`src/rtl/ball_fsm.sv`:
```
// Pong ball motion controller: serves from centre, moves once per frame,
// and reacts to one-shot bounce events from the collision logic.
module ball_fsm #(
   parameter int SCREEN_X     = 640,
   parameter int SCREEN_Y     = 480,
   parameter int BALL_SIZE    = 8,
   parameter int BASE_SPEED   = 2,
   parameter int MAX_SPEED    = 6,
   parameter int SERVE_FRAMES = 60
) (
   input  logic       clock,
   input  logic       reset_n,
   input  logic       frame_tick,
   input  logic       start,
   input  logic [1:0] bounce,
   output logic [9:0] ball_pos_x,
   output logic [9:0] ball_pos_y,
   output logic [7:0] ball_size_x,
   output logic [7:0] ball_size_y,
   output logic       dir_x,
   output logic       dir_y,
   output logic [2:0] speed,
   output logic       serving
);

   localparam int CNT_W = (SERVE_FRAMES < 2) ? 1 : $clog2(SERVE_FRAMES + 1);

   localparam logic [9:0]        CX         = 10'(SCREEN_X / 2 - BALL_SIZE / 2);
   localparam logic [9:0]        CY         = 10'(SCREEN_Y / 2 - BALL_SIZE / 2);
   localparam logic signed [10:0] X_MAX     = 11'(SCREEN_X - BALL_SIZE);
   localparam logic signed [10:0] Y_MAX     = 11'(SCREEN_Y - BALL_SIZE);
   localparam logic [2:0]        BASE_SPD   = 3'(BASE_SPEED);
   localparam logic [2:0]        MAX_SPD    = 3'(MAX_SPEED);
   localparam logic [CNT_W-1:0]  SERVE_LOAD = CNT_W'(SERVE_FRAMES);
   localparam logic [CNT_W-1:0]  CNT_ONE    = CNT_W'(1);

   typedef enum logic [1:0] {
      IDLE       = 2'd0,
      SERVE_WAIT = 2'd1,
      MOVING     = 2'd2
   } state_t;

   state_t           state_q, state_d;
   logic [9:0]       x_q, x_d;
   logic [9:0]       y_q, y_d;
   logic             dir_x_q, dir_x_d;
   logic             dir_y_q, dir_y_d;
   logic [2:0]       speed_q, speed_d;
   logic [CNT_W-1:0] cnt_q, cnt_d;
   logic             armed_q, armed_d;
   logic             accepted;

   // One axis step in signed arithmetic so the low edge saturates instead of wrapping.
   function automatic logic [9:0] step_axis(input logic [9:0] pos, input logic dir,
                                            input logic [2:0] spd,
                                            input logic signed [10:0] lim);
      logic signed [10:0] base;
      logic signed [10:0] delta;
      logic signed [10:0] nxt;
      base  = signed'({1'b0, pos});
      delta = signed'({8'b0, spd});
      nxt   = dir ? (base + delta) : (base - delta);
      if (nxt < 0)
         step_axis = 10'd0;
      else if (nxt > lim)
         step_axis = lim[9:0];
      else
         step_axis = nxt[9:0];
   endfunction

   always_ff @(posedge clock) begin
      if (!reset_n) begin
         state_q <= IDLE;
         x_q     <= CX;
         y_q     <= CY;
         dir_x_q <= 1'b1;
         dir_y_q <= 1'b1;
         speed_q <= BASE_SPD;
         cnt_q   <= '0;
         armed_q <= 1'b1;
      end else begin
         state_q <= state_d;
         x_q     <= x_d;
         y_q     <= y_d;
         dir_x_q <= dir_x_d;
         dir_y_q <= dir_y_d;
         speed_q <= speed_d;
         cnt_q   <= cnt_d;
         armed_q <= armed_d;
      end
   end

   always_comb begin
      state_d  = state_q;
      x_d      = x_q;
      y_d      = y_q;
      dir_x_d  = dir_x_q;
      dir_y_d  = dir_y_q;
      speed_d  = speed_q;
      cnt_d    = cnt_q;
      accepted = armed_q && (bounce != 2'b00) && (state_q == MOVING);

      // A held bounce code acts once; re-arm only after the collision logic goes quiet.
      if (bounce == 2'b00)
         armed_d = 1'b1;
      else if (accepted)
         armed_d = 1'b0;
      else
         armed_d = armed_q;

      case (state_q)
         IDLE: begin
            x_d = CX;
            y_d = CY;
            if (start) begin
               state_d = SERVE_WAIT;
               cnt_d   = SERVE_LOAD;
            end
         end
         SERVE_WAIT: begin
            x_d = CX;
            y_d = CY;
            if (frame_tick) begin
               if (cnt_q <= CNT_ONE) begin
                  state_d = MOVING;
                  cnt_d   = '0;
               end else begin
                  cnt_d = cnt_q - CNT_ONE;
               end
            end
         end
         MOVING: begin
            if (accepted && bounce == 2'b11) begin
               x_d     = CX;
               y_d     = CY;
               dir_x_d = ~dir_x_q;
               speed_d = BASE_SPD;
               state_d = SERVE_WAIT;
               cnt_d   = SERVE_LOAD;
            end else begin
               if (accepted && bounce == 2'b01) begin
                  dir_x_d = ~dir_x_q;
                  speed_d = (speed_q >= MAX_SPD) ? MAX_SPD : speed_q + 3'd1;
               end
               if (accepted && bounce == 2'b10)
                  dir_y_d = ~dir_y_q;
               // Motion uses the direction and speed updated by this cycle's bounce.
               if (frame_tick) begin
                  x_d = step_axis(x_q, dir_x_d, speed_d, X_MAX);
                  y_d = step_axis(y_q, dir_y_d, speed_d, Y_MAX);
               end
            end
         end
         default: state_d = IDLE;
      endcase
   end

   always_comb begin
      ball_pos_x  = x_q;
      ball_pos_y  = y_q;
      ball_size_x = 8'(BALL_SIZE);
      ball_size_y = 8'(BALL_SIZE);
      dir_x       = dir_x_q;
      dir_y       = dir_y_q;
      speed       = speed_q;
      serving     = (state_q != MOVING);
   end

endmodule

```
`config.mk`:
```
export PLATFORM = asap7
export DESIGN_NAME = ball_fsm
export DESIGN_NICKNAME = d
export VERILOG_FILES = /design/src/rtl/ball_fsm.sv
export SDC_FILE = /design/constraint.sdc
export NUM_CORES = 1
export LEC_CHECK = 0
export BUFFER_PORTS_ARGS = -buffer_cell BUFx2_ASAP7_75t_R
export CORE_ASPECT_RATIO = 0.5
export CORE_MARGIN = 2.5
export CORE_UTILIZATION = 55
export CORNER = BC
export DETAILED_ROUTE_END_ITERATION = 7
export PLACE_DENSITY = 0.82
export SYNTH_ARGS = -nofsm -noshare
export SYNTH_HDL_FRONTEND = slang
export SYNTH_SLANG_ARGS = --single-unit
```
`constraint.sdc`:
```
# times in ps, capacitances in fF
create_clock -name clock -period 900 [get_ports clock]
set_input_delay 90 -clock clock [delete_from_list [all_inputs] [get_ports clock]]
set_output_delay 90 -clock clock [all_outputs]
set_load 2 [all_outputs]
```
### Yosys cells after proc, flatten, opt, wreduce, memory -nomap -nowiden

Cells that the tools add are included.

* register bits after elaboration: 34
* word-level logic and storage cells: 85

* add/sub/neg operators: 6
* order comparisons: 6
* eq/ne operators: 11
* muxes and demuxes: 34
* bitwise gates (word level): 4
* reduce and logical (&&, ||, !) cells: 16

Operators with widths (count)
* $mux W10: 8
* $pmux W10 S2: 2
* $mux W6: 4
* $add A10 B3 Y11: 2
* $lt A11 B1 Y1 const B: 2
* $mux W11: 2
* $sub A10 B3 Y11: 2
* $pmux W6 S3: 1
* $mux W3: 5
* $gt A11 B10 Y1 const B: 1
* $gt A11 B11 Y1 const B: 1
* $mux W2: 4
* $ne A2 B2 Y1 const B: 4
* $reduce_and A4 Y1: 2
* $mux W1: 7
* $eq A2 B2 Y1 const B: 3
* $le A6 B1 Y1 const B: 1
* $pmux W2 S3: 1
* $sub A6 B1 Y6 const B: 1
* $logic_and A1 B1 Y1: 5
* $eq A2 B1 Y1 const B: 2
* $logic_not A2 Y1: 2
* $not A1 Y1: 4
* $reduce_and A2 Y1: 2
* 7 further kinds: 9

### Logic depth before layout (Yosys ltp)

Gate-level depths: netlist of run 1.

* depth in word-level cells: 15
* mapped depth: 18

### Worst setup path after synthesis of run 1

Ideal clock, no wire load.

* kind: input port to flip-flop
* start point: input port bounce[1]
* end point: register x_q[0] (netlist: ball_pos_x[0])
* arrival: 508.6 ps
* required time: 891.2 ps
* path slack: 382.6 ps
* cell stages on the path: 17
* path buffers: 2
* cell sequence: OR2x2 > OR4x1 > BUFx3 > OR3x1 > AO21x1 > FAx1 > FAx1 > OR4x1 > AND2x2 > AO21x1 > OR4x1 > AO21x1 > OA211x2 > AO32x1 > BUFx3 > AND5x1 > OR3x2

* longest elaborated chain between the ends: 15
* elaborated cells on any way between the ends: 25
* those cells by class: add/sub: 2; order compare: 2; eq/ne: 3; mux: 12; reduce/logical: 6

RTL lines
* start: declaration: line 15 `input logic [1:0] bounce,`
* $reduce_bool A2 Y1: line 101 `accepted = armed_q && (bounce != 2'b00) && (state_q == MOVING);`
* $logic_and A1 B1 Y1 (2 in a row): line 101
* $logic_and A1 B1 Y1: line 141 `if (accepted && bounce == 2'b01) begin`
* $mux W3: line 141
* $mux W3: line 133 `if (accepted && bounce == 2'b11) begin`
* $mux W3: line 111 `case (state_q)`
* $sub A10 B3 Y11 or $add A10 B3 Y11 (tied branches): line 62 `nxt = dir ? (base + delta) : (base - delta);`
* $mux W11: line 62
* $gt A11 B11 Y1: line 65 `else if (nxt > lim)`
* $mux W10: line 65
* $mux W10: line 63 `if (nxt < 0)`
* $mux W10: line 148 `if (frame_tick) begin`
* $mux W10: line 133
* $pmux W10 S2: line 111
* end signal: assignment: line 74 `x_q <= CX;`
* end signal: assignment: line 83 `x_q <= x_d;`
* end: declaration: line 44 `logic [9:0] x_q, x_d;`

Several ways; a longest one is shown, not always the timed one. The select of a mux whose other input is x is not followed.
A chain may end at the register's enable or synchronous reset.

### Worst setup path in the final report of run 1

* start point: register state_q[0]
* end point: register x_q[5] (netlist: ball_pos_x[5])

* longest elaborated chain between the ends: 14
* elaborated cells on any way between the ends: 26
* those cells by class: add/sub: 2; order compare: 2; eq/ne: 3; mux: 12; reduce/logical: 7

RTL lines
* start: declaration: line 43 `state_t state_q, state_d;`
* start signal: assignment: line 82 `state_q <= state_d;`
* $eq A2 B2 Y1: line 101, 111
* $logic_and A1 B1 Y1: line 101
* $logic_and A1 B1 Y1: line 141
* $mux W3: line 141
* $mux W3: line 133
* $mux W3: line 111
* $sub A10 B3 Y11 or $add A10 B3 Y11 (tied branches): line 62
* $mux W11: line 62
* $gt A11 B11 Y1: line 65
* $mux W10: line 65
* $mux W10: line 63
* $mux W10: line 148
* $mux W10: line 133
* $pmux W10 S2: line 111

Several ways; a longest one is shown, not always the timed one. The select of a mux whose other input is x is not followed.

==> flow_summary.toml, run 1 <==
[yosys]
yosysWarnings = 1
syn_area_per_cell_um2 = 0.112
synthArstFlopShare_pct = 0
synth_top_area_share_pct = 19.5
synth-seq-area-share_pct = 19.5
synth_flop_cell = "DFFHQNx1"
synthCells = 443
synth_top_area_cell = "DFFHQNx1"
synth-seq-cells = 33
syn_area_um2 = 49.4
synth_cell_types = 42
synth_area_leaders = "DFFHQNx1 19%, AO21x1 6.2%, NAND2x1 6.0%, BUFx2 5.8%, XNOR2x2 5.2%"

[routing]
drt_iter0_drc = 130
wirelength_um = 1060
ant_nets = 0
route.detailed.drc = 0
wl_per_cell_um = 2.11
vias = 4042
firstDrtPassIters = 4
detail_route.vias_per_cell = 8.05

[timing]
rsz0062_at_grt = "false"
finalClockSkew_ps = 2.27
final_max_slew_viol_count = 0
hold_violations = 0
fin_crit_sh_pct = 61.3
period_needed_ps = 552
setup_viol = 0
holdWs_ps = 50.8
worstMarginPinSlew_ps = 96.3
fmax_mhz = 1810
tns_ps = 0
slew_headroom_pct = 69.9

[power_and_ir_drop]
power.share.sequential_pct = 44.4
p_clk_share_pct = 35.7
p_int_uw = 100
swShare_pct = 26.9
power_leakage_nw = 36.6
max-vdd-ir-drop_v = 0.000997
power_density_mw_per_mm2 = 2660
p_comb_share_pct = 19.9
switchingPower_uw = 37.0

[grt]
grt_pass1_wl_um = 1700
grt_pass1_vias = 3540
grt_max_degree = 30
grt_overflow = 0
grt_usage_pct = 5.85

[die]
coreArea_um2 = 86.4
start_util_pct = 57.2
die_area_um2 = 215
die_height_um = 11.7
ios = 48
die_x_um = 18.4
num_rows = 24

[final_layout]
fin_nets = 463
fillCellCount = 478
layout_common_cells = "45 x INVx1, 35 x AO21x1, 34 x NAND2x1"
final_common_cell = "INVx1"
n_antenna_cell = 0
ff_latch_area_um2 = 9.62
multi_input_area_um2 = 34.5
synthToLayoutAreaGrowth_pct = 4.31
drive_gt1_share_pct = 30.6

[setup_path]
r2r_start = "state_q[0]"
cp.arrival_ps = 581
cp_data_required_time_ps = 929
endpoint_kind = "flip-flop"
path_max_fanout = 14
cp-startpoint = "state_q[0]"
start_kind = "flip-flop"
crit_type = "reg2reg"

[clock_network]
clkSlewWorstSetupHoldPaths_ps = 16
clock_sinks = 33
clock_tree.root_cell = "BUFx4"
cts_setup_buffers = 0
numCtsBuffers = 5
cts.path.max_buffers = 2
post_cts_resize_count = 0
clock_latency_ps = 41
cts_tree = "built"
hold_buffers = 0
htreeDepth = 2

[placement]
gp_congestion = 0.577
port_buffers = 30
dp_hpwl_um = 845

[worst_hold_path]
hold_path.startpoint = "cnt_q[5]"
min_path_type = "reg2reg"

[job]
max-cap-violations = 0

[outcome]
outcome = "finished, final reports clean"
registers in the layout, summed over array words and instances (netlist names):
name and cells:
armed_q 1, ball_pos_x 10, ball_pos_y 9, cnt_q 6, dir_x 1, dir_y 1
speed 3, state_q 2
power groups by stage:
stage                     registers (mW)  clock network (mW)  logic [mW]
final                             0.0610              0.0490      0.0273
after global routing              0.0611              0.0509      0.0287
after CTS                         0.0610              0.0493      0.0271
after detailed placement          0.0629                   0      0.0271
after global placement            0.0629                   0      0.0269
after floorplan                   0.0620                   0      0.0273
layer usage:
layer / vias up / routed length, um / global-route usage, % / part of all wire, %
M7: - / 0 / 0 / 0
M5: 0 / 19 / 0.781 / 1.8
M2: 2164 / 441 / 14.5 / 42
M6: 0 / 0 / 0 / 0
M4: 25 / 142 / 2.55 / 13
M3: 295 / 456 / 10.5 / 43
M1: 1558 / - / - / -
final timing paths:
path	endpoint	slack [ps]	cells after the start
max	ball_pos_x[5]	348	15
min	cnt_q[5]	51	2
min reg2reg	cnt_q[5]	51	2
max reg2reg	ball_pos_x[5]	348	15
stage by stage:
stage	power [mW]	util [%]	std cells	worst slack, ps	cell area [um^2]
after floorplan	0.0893	-	458	383	50.1
after global placement	0.0898	58.4	494	341	50.5
after detailed placement	0.0900	58.4	494	334	50.5
after CTS	0.137	59.6	502	355	51.5
after global routing	0.141	59.6	502	336	51.5
final	0.137	59.6	502	348	51.5
critical path, cell delays in order, from the launching register on:
cell	delay (ps)
DFFHQNx1	65
INVx1	35
OR4x1	61
OR3x1	39
AO21x1	23
FAx1	38
FAx1	44
OR4x1	32
AND2x2	17
AO21x1	25
OR4x1	28
AO21x1	16
OA211x2	28
AO32x1	38
OA211x2	37
OAI21x1	9
Yosys cell counts (3+ instances only):
master,n
AND2x2,23
AND3x1,16
AND4x1,15
AND5x1,3
AO21x1,35
AO221x1,8
AO22x1,4
AO31x2,3
AO32x1,14
AOI21x1,10
AOI22x1,3
BUFx2,39
DFFHQNx1,33
FAx1,4
INVx1,45
NAND2x1,34
NAND3x1,4
NOR2x1,19
OA211x2,8
OA21x2,24
OAI21x1,9
OR2x2,15
OR3x1,21
OR4x1,10
OR5x1,6
XNOR2x2,16
final cells by class:
cell class / count / share of cell area, %
Clock buffer: 8 / 2.04
Inverter: 47 / 4.05
Multi-Input combinational cell: 319 / 66.8
Sequential cell: 33 / 18.7
Tap cell: 48 / 2.72
Tie cell: 17 / 1.44
Timing Repair Buffer: 30 / 4.24
cell families after synthesis:
family / synth area share [%]
adders and majority gates: 1.92
DFF: 19.5
and+or+nand+nor: 32.4
other: 0.177
buffers and inverters: 10.6
xor gates and xnor gates: 5.52
AOI/OAI and AO/OA: 29.9
Note: power is estimated with default switching activity, not from simulation.
==> inputs of run 2 (changes only) <==
==> constraint.sdc (replaced) <==
# times in ps, capacitances in fF
create_clock -name clock -period 520 [get_ports clock]
set_input_delay 52 -clock clock [delete_from_list [all_inputs] [get_ports clock]]
set_output_delay 52 -clock clock [all_outputs]
set_load 2 [all_outputs]
==> run 2 against run 1 <==
  * Die area is the same
  * Highest routed layer unchanged
  * Sequential share of layout area is essentially flat
  * Global-route usage is essentially flat
  * Sequential power grew 72%
  * Via count shrank 2.6%
==> flow_summary.toml, run 2 (same netlist as run 1, synthesis figures left out) <==
[outcome]
outcome = "finished, final reports clean"

[timing]
fin_crit_sh_pct = 95.2
hold_violations = 0
worstMarginPinSlew_ps = 91.8
fmax_mhz = 2020
finalClockSkew_ps = 2.32
setup_viol = 0
final_max_slew_viol_count = 0
tns_ps = 0
period_needed_ps = 495
holdWs_ps = 44.6
slew_headroom_pct = 71.3
rsz0062_at_grt = "false"

[routing]
wirelength_um = 1070
wl_per_cell_um = 2.12
detail_route.vias_per_cell = 7.78
firstDrtPassIters = 4
route.detailed.drc = 0
vias = 3936
drt_iter0_drc = 97
ant_nets = 0

[die]
num_rows = 24
die_height_um = 11.7
ios = 48
die_area_um2 = 215
start_util_pct = 57.2
die_x_um = 18.4
coreArea_um2 = 86.4

[clock_network]
clkSlewWorstSetupHoldPaths_ps = 15
post_cts_resize_count = 0
hold_buffers = 0
htreeDepth = 2
cts_setup_buffers = 0
cts_tree = "built"
cts.path.max_buffers = 2
clock_sinks = 33
clock_latency_ps = 41
numCtsBuffers = 5
clock_tree.root_cell = "BUFx4"

[final_layout]
n_antenna_cell = 0
layout_common_cells = "45 x INVx1, 35 x AO21x1, 34 x NAND2x1"
multi_input_area_um2 = 34.5
drive_gt1_share_pct = 31.2
final_area_um2 = 51.6
largest_reg_flops = 10
fin_nets = 468
fillCellCount = 487
final_common_cell = "INVx1"
synthToLayoutAreaGrowth_pct = 4.48
ff_latch_area_um2 = 9.62

[setup_path]
path_max_fanout = 9
start_kind = "flip-flop"
cp_data_required_time_ps = 550
crit_type = "reg2reg"
crit_chain = "INVx2, AND5x2, NAND2x1, AO32x1, AO21x1, FAx1, FAx1, OR4x1, AND2x2, AO21x1, OR4x1, AO21x1, OA211x2, AO32x1, OA211x2, OAI21x1"
crit_buf_inv = 1
critPathMaxStageDelay_ps = 55
cp.arrival_ps = 525
cp_common_cell = "AO21x1"
critPathTopFamily = "compound AO/OA/AOI/OAI gates"
endpoint_kind = "flip-flop"
slowest_stage = "DFFHQNx1"

[placement]
dpl-instance-area_um2 = 50.9
port_buffers = 30
gp_congestion = 0.568
dp_hpwl_um = 849

[grt]
grt_pass1_wl_um = 1690
grt_usage_pct = 5.85
grt_max_degree = 30
grt_pass1_vias = 3512
grt_overflow = 0

[power_and_ir_drop]
power_density_mw_per_mm2 = 4180
power_leakage_nw = 36.9
max-vdd-ir-drop_v = 0.00135

[job]
max-cap-violations = 0

[worst_hold_path]
min_path_type = "in2reg"
==> run 2: cell count changes in the layout (fill, tap and decap cells not counted), sizes merged <==
cell  previous run  this run
BUF             38        42
==> run 2: metrics by stage <==
step | utilization, % | instances | worst slack [ps] | total power, mW
2_1_floorplan | - | 458 | 37.4 | 0.154
3_3_place_gp | 58.9 | 499 | 29.0 | 0.157
3_5_place_dp | 58.9 | 499 | 22.0 | 0.157
4_1_cts | 59.7 | 506 | 29.7 | 0.216
5_1_grt | 59.7 | 506 | 9.80 | 0.222
6_report | 59.7 | 506 | 24.8 | 0.216
==> run 2: layout make-up <==
cell class	instances	area share (%)
well taps	48	2.71
clock buffers	7	1.36
tie cells	17	1.44
inverters	47	4.04
flip-flops and latches	33	18.6
repair buffers	35	5.08
multi-input cells	319	66.7
==> run 2: worst reg2reg max path, delay by kind of cell, from the launching register on <==
kind	cells	stage delay (ps)
compound gates	8	197
fa+ha+maj	2	77
buf+inv	1	25
flops	1	55
simple gates	5	131
==> run 2: path summary, 6_finish.rpt <==
path	startpoint	endpoint	slack, ps	cells after the start
worst max-delay path	state_q[1]	ball_pos_x[5]	25	16
worst max register to register	state_q[1]	ball_pos_x[5]	25	16
worst min-delay path	reset_n	dir_y	45	2
worst min register to register	cnt_q[5]	cnt_q[5]	50	2
==> run 2: routing by layer <==
| layer | global-route usage (%) | wire length, um | vias to the layer above |
|---|---|---|---|
| M3 | 10.7 | 463 | 240 |
| M2 | 13.8 | 442 | 2102 |
| M7 | 0 | 0 | - |
| M4 | 3.01 | 145 | 27 |
| M1 | - | - | 1567 |
| M6 | 0 | 0 | 0 |
| M5 | 0.876 | 19 | 0 |
==> run 2: report_power, final <==
group	leakage, nW	switching [mW]	total, mW	internal [mW]
registers	4.83	0.00457	0.105	0.100
clock network	0.511	0.0318	0.0619	0.0301
logic	31.5	0.0261	0.0491	0.0229
